## src/rtl/mult_share_arbiter.sv

```systemverilog
// Round-robin front end that time-shares one sequential multiplier between
// NUM_REQ clients: grant, restart the unit, run MUL_CYCLES, capture, pulse Done.
module mult_share_arbiter #(
  parameter int NUM_REQ    = 4,
  parameter int WIDTH      = 4,
  parameter int MUL_CYCLES = 12
) (
  input  logic                       Clock,
  input  logic                       Reset,
  input  logic [NUM_REQ-1:0]         Req,
  input  logic [NUM_REQ*WIDTH-1:0]   OperandA,
  input  logic [NUM_REQ*WIDTH-1:0]   OperandB,
  output logic [NUM_REQ-1:0]         Grant,
  output logic [NUM_REQ-1:0]         Done,
  output logic [2*WIDTH-1:0]         Result,
  output logic                       Busy,
  output logic                       MulReset,
  output logic                       MulStart,
  output logic [WIDTH-1:0]           MulMultiplicant,
  output logic [WIDTH-1:0]           MulMultiplier,
  input  logic [2*WIDTH-1:0]         MulProduct
);

  localparam int PW = (NUM_REQ > 1) ? $clog2(NUM_REQ) : 1;
  localparam int CW = $clog2(MUL_CYCLES + 1);

  typedef enum logic [1:0] {
    IDLE  = 2'd0,
    CLEAR = 2'd1,
    RUN   = 2'd2,
    DONE  = 2'd3
  } state_t;

  state_t               state, state_n;
  logic [CW-1:0]        cnt, cnt_n;
  logic [PW-1:0]        last, last_n, win;
  logic                 found;
  logic [NUM_REQ-1:0]   grant_n, done_n;
  logic [2*WIDTH-1:0]   result_n;
  logic [WIDTH-1:0]     sel_a, sel_b, mcand_n, mplier_n;

  // Search starts just after the previous owner so a held request cannot starve.
  always_comb begin
    found = 1'b0;
    win   = last;
    for (int i = 1; i <= NUM_REQ; i++) begin
      if (!found && Req[PW'((int'(last) + i) % NUM_REQ)]) begin
        found = 1'b1;
        win   = PW'((int'(last) + i) % NUM_REQ);
      end
    end
  end

  always_comb begin
    sel_a = '0;
    sel_b = '0;
    for (int i = 0; i < NUM_REQ; i++) begin
      if (win == PW'(i)) begin
        sel_a = OperandA[i*WIDTH +: WIDTH];
        sel_b = OperandB[i*WIDTH +: WIDTH];
      end
    end
  end

  always_comb begin
    state_n  = state;
    cnt_n    = cnt;
    last_n   = last;
    grant_n  = Grant;
    done_n   = '0;
    result_n = Result;
    mcand_n  = MulMultiplicant;
    mplier_n = MulMultiplier;
    case (state)
      IDLE: begin
        grant_n = '0;
        if (found) begin
          state_n  = CLEAR;
          grant_n  = NUM_REQ'(1) << win;
          last_n   = win;
          mcand_n  = sel_a;
          mplier_n = sel_b;
        end
      end
      CLEAR: begin
        state_n = RUN;
        cnt_n   = '0;
      end
      RUN: begin
        if (cnt == CW'(MUL_CYCLES - 1)) state_n = DONE;
        else                            cnt_n   = cnt + CW'(1);
      end
      DONE: begin
        state_n  = IDLE;
        result_n = MulProduct;
        done_n   = Grant;
        grant_n  = '0;
      end
      default: state_n = IDLE;
    endcase
  end

  always_ff @(posedge Clock or negedge Reset) begin
    if (!Reset) state <= IDLE;
    else        state <= state_n;
  end

  // Unit controls are decoded from the next state so they line up with it.
  always_ff @(posedge Clock or negedge Reset) begin
    if (!Reset) begin
      cnt             <= '0;
      last            <= PW'(NUM_REQ - 1);
      Grant           <= '0;
      Done            <= '0;
      Result          <= '0;
      Busy            <= 1'b0;
      MulReset        <= 1'b0;
      MulStart        <= 1'b0;
      MulMultiplicant <= '0;
      MulMultiplier   <= '0;
    end else begin
      cnt             <= cnt_n;
      last            <= last_n;
      Grant           <= grant_n;
      Done            <= done_n;
      Result          <= result_n;
      Busy            <= (state_n != IDLE);
      MulReset        <= (state_n != CLEAR);
      MulStart        <= (state_n == RUN);
      MulMultiplicant <= mcand_n;
      MulMultiplier   <= mplier_n;
    end
  end

endmodule

```

## config.mk

```make
export PLATFORM = asap7
export DESIGN_NAME = mult_share_arbiter
export DESIGN_NICKNAME = d
export VERILOG_FILES = /design/src/rtl/mult_share_arbiter.sv
export SDC_FILE = /design/constraint.sdc
export NUM_CORES = 1
export LEC_CHECK = 0
export BUFFER_PORTS_ARGS = -buffer_cell BUFx2_ASAP7_75t_R
export CAP_MARGIN = 30
export CORE_ASPECT_RATIO = 1.5
export CORE_MARGIN = 1
export CORE_UTILIZATION = 45
export CORNER = TC
export CTS_BUF_LIST = BUFx4_ASAP7_75t_R BUFx8_ASAP7_75t_R BUFx16f_ASAP7_75t_R
export DETAILED_ROUTE_END_ITERATION = 7
export PLACE_DENSITY = 0.76
export SETUP_SLACK_MARGIN = 10.0
export SLEW_MARGIN = 20
export SYNTH_ARGS = -nofsm -noshare
export SYNTH_HDL_FRONTEND = slang
export SYNTH_SLANG_ARGS = --single-unit
```

## constraint.sdc

```tcl
# times in ps, capacitances in fF
create_clock -name Clock -period 240 [get_ports Clock]
set_clock_uncertainty 20 [all_clocks]
set_input_delay 24 -clock Clock [delete_from_list [all_inputs] [get_ports Clock]]
set_output_delay 24 -clock Clock [all_outputs]
set_load 2 [all_outputs]
```

==> metrics.csv, run 1 <==
metric,value,unit
status,"finished, violations left",
failing checks,setup timing,
M2 wire length,189,um
ys flop type,DFFASRHQNx1,
diode count,0,
Internal,0.689,mW
CP top delay family,compound AO/OA/AOI/OAI gates,
FF-to-FF setup slack,-50,ps
most area-consuming cells after synthesis,"DFFASRHQNx1, AO21x1, AND2x2, INVx1, AND4x1",
final slew viol count,0,
Tcrit/Tclk final,121,%
Clock Root Buffer,BUFx4,
routability cong.,0.525,
Max clock buf depth,2,
TritonRoute pass-1 iters,4,
unrepaired setup endpoints after global routing,true,
worst path buffer plus inverter count,3,
clock share of power,9.9,%
total track usage,8.25,%
worst setup path startpoint,last[1],
"most common cell after layout, fill and taps aside",BUFx2,
CTS HTree Levels,2,
final worst setup slack,-49.9,ps
proportion of layout cells with a drive suffix above 1,52.7,%
P&R area growth vs syn,51.2,%
Port-buffer cells,72,
Period minus WS final,290,ps
TritonCTS Buffers,5,
final WL,633,um
CP endpoint kind,register,
Cells after Synth,200,
Slew @ Worst Pin,67.4,ps
Flop pwr share,27.3,%
most frequent cells in the layout,"BUFx2, INVx1, DFFASRHQNx1, TIEHIx1, BUFx3",
crit-path max FO,8,
CP startpoint kind,register,
Vias/cell,5.52,
switching power,0.396,mW
PwrDens,25500,nW/um2
"Top cell by count, worst path",BUFx3,
Mapped Area,28.1,um2
FILL cells,316,
# DRC,0,
vias in the first global route,2421,
worst-skew pair later-pin latency,54,ps
Final Setup Violations,15,
Seq cells post-synth,35,
Pleak,31.0,nW
R2R cell count,7,
Final nets,413,
Initial Util,46.6,%
post-synthesis async set-or-reset flop share,100,%
ANT nets after route,0,
die area,98.6,um2
CTS tree,done,
M3 wire length,330,um
grt total ovfl,0,
cell row count,35,
uppermost layer routed,M5,
Die Y,11.7,um
worst reg2reg endpoint,MulMultiplicant[1],
switching part of the total,36.5,%
M4 wire len,80,um
Worst-path clk slew,21,ps
Via Count,2419,
WL/cell,1.45,um
dpl ws,-63.0,ps
VDD IR max,6.11,mV
Logic pwr share,62.9,%
global-route wire length before repair,1.04,mm
Worst path slowest cell,DFFASRHQNx1,
Cell variety after synth,29,
Yosys warning total,1,
cell taking the most area after synthesis,DFFASRHQNx1,
FMAX,3450,MHz
Setup crit end,MulMultiplicant[1],
Final Hold Vio Count,0,
initial DRC count,59,
critical-path cell list,BUFx3 > BUFx3 > OAI22x1 > AO221x1 > BUFx3 > AND2x4 > AO221x2,
MaxCap Viol Count,0,
critical path's largest stage delay,63,ps
Die Width,8.45,um
Critical R2R Launch,last[1],
Crit path required time,258,ps
critical path class,reg2reg,
total core area,60.2,um2
Total Power,1.08,mW
hpwl dp,450,um
Clock Sinks,35,
Hold WC Path Type,in2reg,
"Seq/Total Area, Yosys",47.2,%
CP arrival,308,ps
Fin Setup TNS,-626,ps
pin count of the biggest net entering global routing,24,
share of the synthesized area in the top cell type,47.2,%
WP depth,7,
IO Count,73,
max_slew headroom,79.0,%
Syn Area/Cell,0.140,um2
[cells in the mapped netlist, types with 2 or more instances]
cell,n
NAND2x1,4
AND2x2,22
OR3x1,3
INVx1,38
AO221x1,3
BUFx4f,3
BUFx2,3
NOR2x1,4
AND4x1,16
BUFx3,2
BUFx6f,4
AO21x1,25
DFFASRHQNx1,35
OR4x1,3
OAI21x1,2
AO221x2,6
OA21x2,3
OR2x2,4
AO22x1,2
AO32x1,5
AND3x1,5
[registers in the layout, indices dropped and copies added (netlist names)]
register / count
MulStart: 1
Result: 8
MulMultiplicant: 4
last: 2
Grant: 4
state: 2
MulReset: 1
MulMultiplier: 4
Done: 4
cnt: 4
Busy: 1
[worst min-delay path: stages]
cell and delay, ps:
BUFx2 15, AND4x1 14, AO21x1 17, AO221x1 23
[cells by family (layout without fill, tap and decap cells)]
family	after synthesis	count (layout)	synth area share (%)
buffers and inverters	52	185	11.8
XOR/XNOR	2	2	1.14
other	1	35	0.156
flip-flops	35	35	47.2
AND/OR/NAND/NOR	62	63	21.0
AO/OA/AOI/OAI	48	48	18.6
[area by class of cell]
class                   instances  area [um2]  share of cell area [%]
flip-flops and latches         35        13.3                    31.2
multi-input cells             113        12.0                    28.4
repair buffers                138        11.1                    26.1
well taps                      70        2.04                    4.81
inverters                      39        1.75                    4.12
tie cells                      35        1.53                    3.60
clock buffers                   7       0.714                    1.68
clock inverters                 1      0.0583                   0.137
[worst min path at each step]
stage | startpoint | cells past startpoint | to | slack [ps]
2_1_floorplan | Reset | 0 | last[0] | -23
3_3_place_gp | Reset | 1 | MulReset | 11
3_5_place_dp | Reset | 1 | MulReset | 12
4_1_cts | OperandB[3] | 4 | MulMultiplier[3] | 0.1
5_1_grt | MulProduct[3] | 4 | Result[3] | 0.5
6_report | OperandA[7] | 4 | MulMultiplicant[3] | 3
[layer usage]
layer,up-vias,track usage (%)
M6,0,0
M4,40,4.31
M3,168,17.9
M7,-,0
M2,1240,15.0
M5,0,3.06
M1,971,-
[repair_timing]
action,in CTS,in global routing
hold buffers,28,1
setup buffers,6,6
endpoints found under the hold margin,28,1
cloned,2,0
resized for setup,10,4
pin swaps,13,8
setup endpoints to repair,25,16
[metrics by stage]
step           utilization, %  cells  hold WS (ps)  instance area, um2
2_1_floorplan               -    234         -22.7                29.6
3_3_place_gp             62.7    388          11.2                37.8
3_5_place_dp             62.7    388          11.7                37.8
4_1_cts                  69.4    431         0.130                41.8
5_1_grt                  70.5    438         0.482                42.5
6_report                 70.5    438          2.61                42.5
[power by group through the flow]
stage	logic (mW)	clock network [mW]	registers, mW
after floorplan	0.454	0	0.305
after global placement	0.595	0	0.305
after detailed placement	0.599	0	0.307
after CTS	0.652	0.110	0.299
after global routing	0.715	0.114	0.300
final	0.682	0.107	0.296
Power figures use the tool's default switching activity.
==> run 2, diff against run 1 <==
--- a/config.mk
+++ b/config.mk
@@ -5,6 +5,7 @@
 export SDC_FILE = /design/constraint.sdc
 export NUM_CORES = 1
 export LEC_CHECK = 0
+export ABC_AREA = 1
 export BUFFER_PORTS_ARGS = -buffer_cell BUFx2_ASAP7_75t_R
 export CAP_MARGIN = 30
 export CORE_ASPECT_RATIO = 1.5
@@ -13,7 +14,7 @@
 export CORNER = TC
 export CTS_BUF_LIST = BUFx4_ASAP7_75t_R BUFx8_ASAP7_75t_R BUFx16f_ASAP7_75t_R
 export DETAILED_ROUTE_END_ITERATION = 7
-export PLACE_DENSITY = 0.76
+export PLACE_DENSITY = 0.73
 export SETUP_SLACK_MARGIN = 10.0
 export SLEW_MARGIN = 20
 export SYNTH_ARGS = -nofsm -noshare
==> metrics.csv, run 2 <==
metric,value,unit
status,"finished, violations left",
failing checks,setup timing,
crit-path max FO,6,
cell with the most instances after synthesis,INVx1,
proportion of layout cells with a drive suffix above 1,50.6,%
Port-buffer cells,72,
Tcrit/Tclk final,152,%
busiest grt layer,M3,
critical path class,reg2reg,
pin count of the biggest net entering global routing,21,
vias in the first global route,3012,
critical-path cell list,BUFx3 > XOR2x2 > INVx3 > NAND2x2 > AND2x4 > AOI21x1 > AOI21x1 > BUFx6f > NAND3x1 > NAND2x1 > NOR2x1 > AOI21x1,
Largest register FFs,8,
hpwl dp,583,um
Hold WC Path Type,in2reg,
Slew @ Worst Pin,94.1,ps
Worst path slowest cell,DFFASRHQNx1,
CP startpoint kind,register,
Final Setup Violations,21,
FMAX,2740,MHz
Total Power,1.95,mW
TritonCTS Buffers,5,
Die Y,12.9,um
"Seq/Total Area, Yosys",37.3,%
Max clock buf depth,2,
M4 wire len,58,um
M2 wire length,248,um
diode count,0,
WL/cell,1.40,um
worst-skew pair later-pin latency,56,ps
Pleak,41.0,nW
"Top cell by count, worst path",AOI21x1,
cell taking the most area after synthesis,DFFASRHQNx1,
TritonRoute pass-1 iters,2,
WHS,0.971,ps
total track usage,8.58,%
P&R area growth vs syn,56.7,%
grt M4 use,2.08,%
ANT nets after route,0,
initial DRC count,19,
total core area,77.6,um2
Clock Root Buffer,BUFx4,
die area,119,um2
post-synthesis async set-or-reset flop share,100,%
Final nets,545,
Yosys warning total,1,
IO Count,73,
"most common cell after layout, fill and taps aside",BUFx2,
Mapped Area,35.5,um2
routability cong.,0.506,
Clock Sinks,35,
most area-consuming cells after synthesis,"DFFASRHQNx1, NOR2x1, INVx1, AOI21x1, NOR3x1",
Cell variety after synth,30,
CP arrival,384,ps
Worst-path clk slew,23,ps
# DRC,0,
Seq cells post-synth,35,
Syn Area/Cell,0.131,um2
Final Hold Vio Count,0,
global-route wire length before repair,1.32,mm
ys flop type,DFFASRHQNx1,
CP endpoint kind,register,
Via Count,2997,
register bank with the most flops,Result,
unrepaired setup endpoints after global routing,true,
VDD IR max,9.64,mV
final worst setup slack,-125,ps
Die Width,9.26,um
worst path buffer plus inverter count,3,
final WL,810,um
M3 wire length,471,um
MaxCap Viol Count,0,
M2 GRT Util,15.2,%
most frequent cells in the layout,"BUFx2, INVx1, BUFx3",
M3 GRT Util,21.1,%
CTS tree,done,
critical path's largest stage delay,77,ps
Initial Util,45.8,%
max_slew headroom,70.6,%
Post-synth top cells,"INVx1, NOR2x1, DFFASRHQNx1, AOI21x1, NAND2x1",
CP top delay family,simple AND/OR/NAND/NOR gates,
share of the synthesized area in the top cell type,37.3,%
Period minus WS final,365,ps
Crit path required time,258,ps
Cells after Synth,271,
CTS HTree Levels,2,
cell row count,40,
final slew viol count,0,
grt total ovfl,0,
Vias/cell,5.17,
PwrDens,34900,nW/um2
-- run 2: changes by cell type after synthesis, moves of 4 or more --
cell / before / now
AND2x2: 22 / 8
AND4x1: 16 / 0
AO21x1: 25 / 12
AO221x2: 6 / 0
AOI21x1: 1 / 23
INVx1: 38 / 62
NAND2x1: 4 / 18
NAND2x2: 0 / 7
NAND3x1: 0 / 9
NOR2x1: 4 / 36
NOR3x1: 0 / 12
OA21x2: 3 / 7
OAI21x1: 2 / 7
-- run 2: tightest hold or removal path, stage by stage --
cell     delay [ps]
BUFx2            15
BUFx2            17
AND3x1           16
NOR2x1           12
AOI21x1           9
-- run 2: final timing paths --
check                                     end    startpoint  slack, ps  depth (start not counted)
setup / recovery           MulMultiplicant[1]       last[0]       -125                         12
hold / removal               MulMultiplier[1]  OperandB[13]          1                          5
setup reg to reg           MulMultiplicant[1]       last[0]       -125                         12
hold reg to reg                       Done[2]      Grant[2]         49                          2
max in group asynchronous             last[0]         Reset        117                          5
min in group asynchronous              cnt[0]         Reset          8                          5
-- run 2: cell type report --
| type | instances | area [um2] |
|---|---|---|
| Sequential cell | 35 | 13.3 |
| Inverter | 64 | 3.00 |
| Tap cell | 80 | 2.33 |
| Clock inverter | 3 | 0.233 |
| Clock buffer | 5 | 0.510 |
| Timing Repair Buffer | 196 | 16.2 |
| Multi-Input combinational cell | 162 | 18.7 |
| Tie cell | 35 | 1.53 |
| Fill cell | 394 | 21.9 |
-- run 2: power breakdown --
| group | switching (mW) | total (mW) | leakage (nW) | internal, mW |
|---|---|---|---|---|
| Clock | 0.0624 | 0.105 | 0.853 | 0.0431 |
| Sequential | 0.0408 | 0.315 | 5.94 | 0.274 |
| Combinational | 0.791 | 1.52 | 34.2 | 0.734 |
-- run 2: cells by family after synthesis --
group	count (synthesis)	share of synthesized area, %
XOR/XNOR	2	0.902
AND/OR/NAND/NOR	102	31.1
flip-flops	35	37.3
AO/OA/AOI/OAI	56	17.4
buffers and inverters	75	13.2
other	1	0.123
-- run 2: metal layers --
layer  up-vias  part of all wire, %
M7           -                    0
M6           0                    0
M5           0                  3.8
M4          40                  7.2
M3         146                   58
M2        1557                   31
M1        1254                    -
-- run 2: stage by stage --
step / setup slack, ps / cells / TNS [ps] / instance area, um2 / util [%]
final: -125 / 580 / -1877 / 55.7 / 71.8
after global routing: -134 / 580 / -2054 / 55.7 / 71.8
after CTS: -123 / 573 / -1831 / 54.7 / 70.5
after detailed placement: -125 / 495 / -1875 / 47.9 / 61.8
after global placement: -118 / 495 / -1786 / 47.9 / 61.8
after floorplan: -111 / 305 / -1492 / 37.4 / -
-- run 2: repair_timing --
item                       in CTS  in global routing
setup buffers                   7                  5
hold buffers                   60                  2
gates cloned                    3                  0
resized for setup              12                  8
hold endpoints to repair       36                  2
setup endpoints to repair      21                 23
pin swaps                      28                 19
==> run 3, diff against run 2 <==
--- a/config.mk
+++ b/config.mk
@@ -9,7 +9,7 @@
 export BUFFER_PORTS_ARGS = -buffer_cell BUFx2_ASAP7_75t_R
 export CAP_MARGIN = 30
 export CORE_ASPECT_RATIO = 1.5
-export CORE_MARGIN = 1
+export CORE_MARGIN = 2
 export CORE_UTILIZATION = 45
 export CORNER = TC
 export CTS_BUF_LIST = BUFx4_ASAP7_75t_R BUFx8_ASAP7_75t_R BUFx16f_ASAP7_75t_R
==> metrics.csv, run 3 (synthesized netlist as in run 2, its figures left out) <==
metric,value,unit
status,"finished, violations left",
failing checks,setup timing,
WL/cell,1.53,um
Flop pwr share,17.0,%
FILL cells,389,
Clock Root Buffer,BUFx4,
crit-path max FO,6,
P&R area growth vs syn,54.6,%
Max clock buf depth,2,
placed cell areas,47.3,um2
dpl ws,-128,ps
grt M4 use,2.73,%
M3 GRT Util,14.3,%
PwrDens,33600,nW/um2
Crit path required time,258,ps
total track usage,6.45,%
routability cong.,0.538,
final WL,881,um
FF-to-FF setup slack,-119,ps
unrepaired setup endpoints after global routing,true,
proportion of layout cells with a drive suffix above 1,49.4,%
register bank with the most flops,Result,
Via Count,2997,
Hold Path Origin,MulProduct[0],
cell row count,39,
final slew viol count,0,
Final Non-Filler Cells,574,
initial DRC count,45,
CP arrival,378,ps
CTS HTree Levels,2,
Final Setup Violations,21,
CTS tree,done,
# DRC,0,
Critical R2R Launch,last[0],
R2R cell count,13,
Initial Util,47.0,%
Fin Setup TNS,-1785,ps
MaxCap Viol Count,0,
Logic pwr share,77.1,%
Pleak,39.9,nW
TritonRoute pass-1 iters,4,
Internal,0.976,mW
die area,168,um2
WHS Path Cells,4,
utilization after layout,72.7,%
post-route cell area,55.0,um2
Period minus WS final,359,ps
TritonCTS Buffers,5,
FMAX,2780,MHz
max_slew headroom,64.1,%
final worst setup slack,-119,ps
hold endpoint,Result[0],
Tcrit/Tclk final,150,%
switching power,0.872,mW
Final nets,541,
M2 GRT Util,11.0,%
total core area,75.6,um2
Port-buffer cells,72,
worst reg2reg endpoint,MulMultiplicant[1],
vias in the first global route,3033,
VDD IR max,8.74,mV
most frequent cells in the layout,"BUFx2, INVx1, BUFx3",
Storage cell area,13.3,um2
busiest grt layer,M3,
CP endpoint kind,register,
clock share of power,5.9,%
Vias/cell,5.22,
ANT nets after route,0,
diode count,0,
IO Count,73,
hpwl dp,657,um
Die Width,11.3,um
pin count of the biggest net entering global routing,26,
"most common cell after layout, fill and taps aside",BUFx2,
critical path class,reg2reg,
Hold WC Path Type,in2reg,
Slew @ Worst Pin,115,ps
grt total ovfl,0,
Final Hold Vio Count,0,
CP startpoint kind,register,
global-route wire length before repair,1.39,mm
Largest register FFs,8,
Die Y,14.9,um
Multi-input gate area,18.7,um2
worst-skew pair later-pin latency,56,ps
switching part of the total,47.2,%
Placed Instances,488,
Clock Sinks,35,
Worst-path clk slew,22,ps
==> run 3: changes by cell type in the layout (fill, tap and decap cells not counted), sizes merged <==
cell  before  now
AND2      11   12
INV       67   66
BUF      201  197
==> run 3: critical path, cell delays in order, from the launching register on <==
cell	delay [ps]
DFFASRHQNx1	68
BUFx3	36
INVx8	12
BUFx6f	16
NAND2x1	11
AOI21x1	17
INVx1	15
AOI21x1	19
OAI21x1	17
NAND2x2	24
BUFx6f	25
AND3x1	28
NOR2x1	16
AOI21x1	13
==> run 3: stage by stage <==
stage                     power [mW]  hold WS, ps
final                           1.85         2.14
after global routing            1.93       0.0329
after CTS                       1.82       0.0634
after detailed placement        1.61         27.2
after global placement          1.60         26.9
after floorplan                 1.33        -22.7
==> run 3: final cells by class <==
cell class | instances | area share, %
Sequential cell | 35 | 24.1
Tap cell | 78 | 4.14
Tie cell | 35 | 2.79
Clock buffer | 6 | 1.11
Clock inverter | 2 | 0.265
Inverter | 64 | 5.47
Multi-Input combinational cell | 163 | 34.1
Timing Repair Buffer | 191 | 28.0
==> run 3: what timing repair did <==
| action | 4_1_cts | 5_1_grt |
|---|---|---|
| setup buffers | 4 | 3 |
| hold endpoints to repair | 41 | 3 |
| setup endpoints to repair | 21 | 24 |
| hold buffers | 65 | 3 |
| pin swaps | 16 | 10 |
| resized for setup | 13 | 5 |
| gates cloned | 3 | 0 |
==> run 3: routing by layer <==
layer | up-vias | wire length [um] | part of all wire [%]
M7 | - | 0 | 0
M6 | 0 | 0 | 0
M5 | 0 | 56 | 6.4
M4 | 39 | 81 | 9.2
M3 | 143 | 472 | 54
M2 | 1569 | 270 | 31
M1 | 1246 | - | -
==> run 3: power groups by stage <==
stage	combinational (mW)	sequential [mW]	clock, mW
floorplan	1.02	0.314	0
global placement	1.28	0.318	0
detailed placement	1.29	0.319	0
CTS	1.39	0.315	0.109
global route	1.49	0.319	0.116
finish	1.43	0.314	0.108
==> run 3: how the worst max path moves through the flow <==
| stage | startpoint | to | slack [ps] |
|---|---|---|---|
| floorplan | last[0] | MulMultiplier[1] | -111 |
| global placement | last[0] | MulMultiplicant[3] | -120 |
| detailed placement | last[0] | MulMultiplier[0] | -128 |
| CTS | last[0] | MulMultiplicant[1] | -121 |
| global route | last[0] | MulMultiplicant[0] | -131 |
| finish | last[0] | MulMultiplicant[1] | -119 |
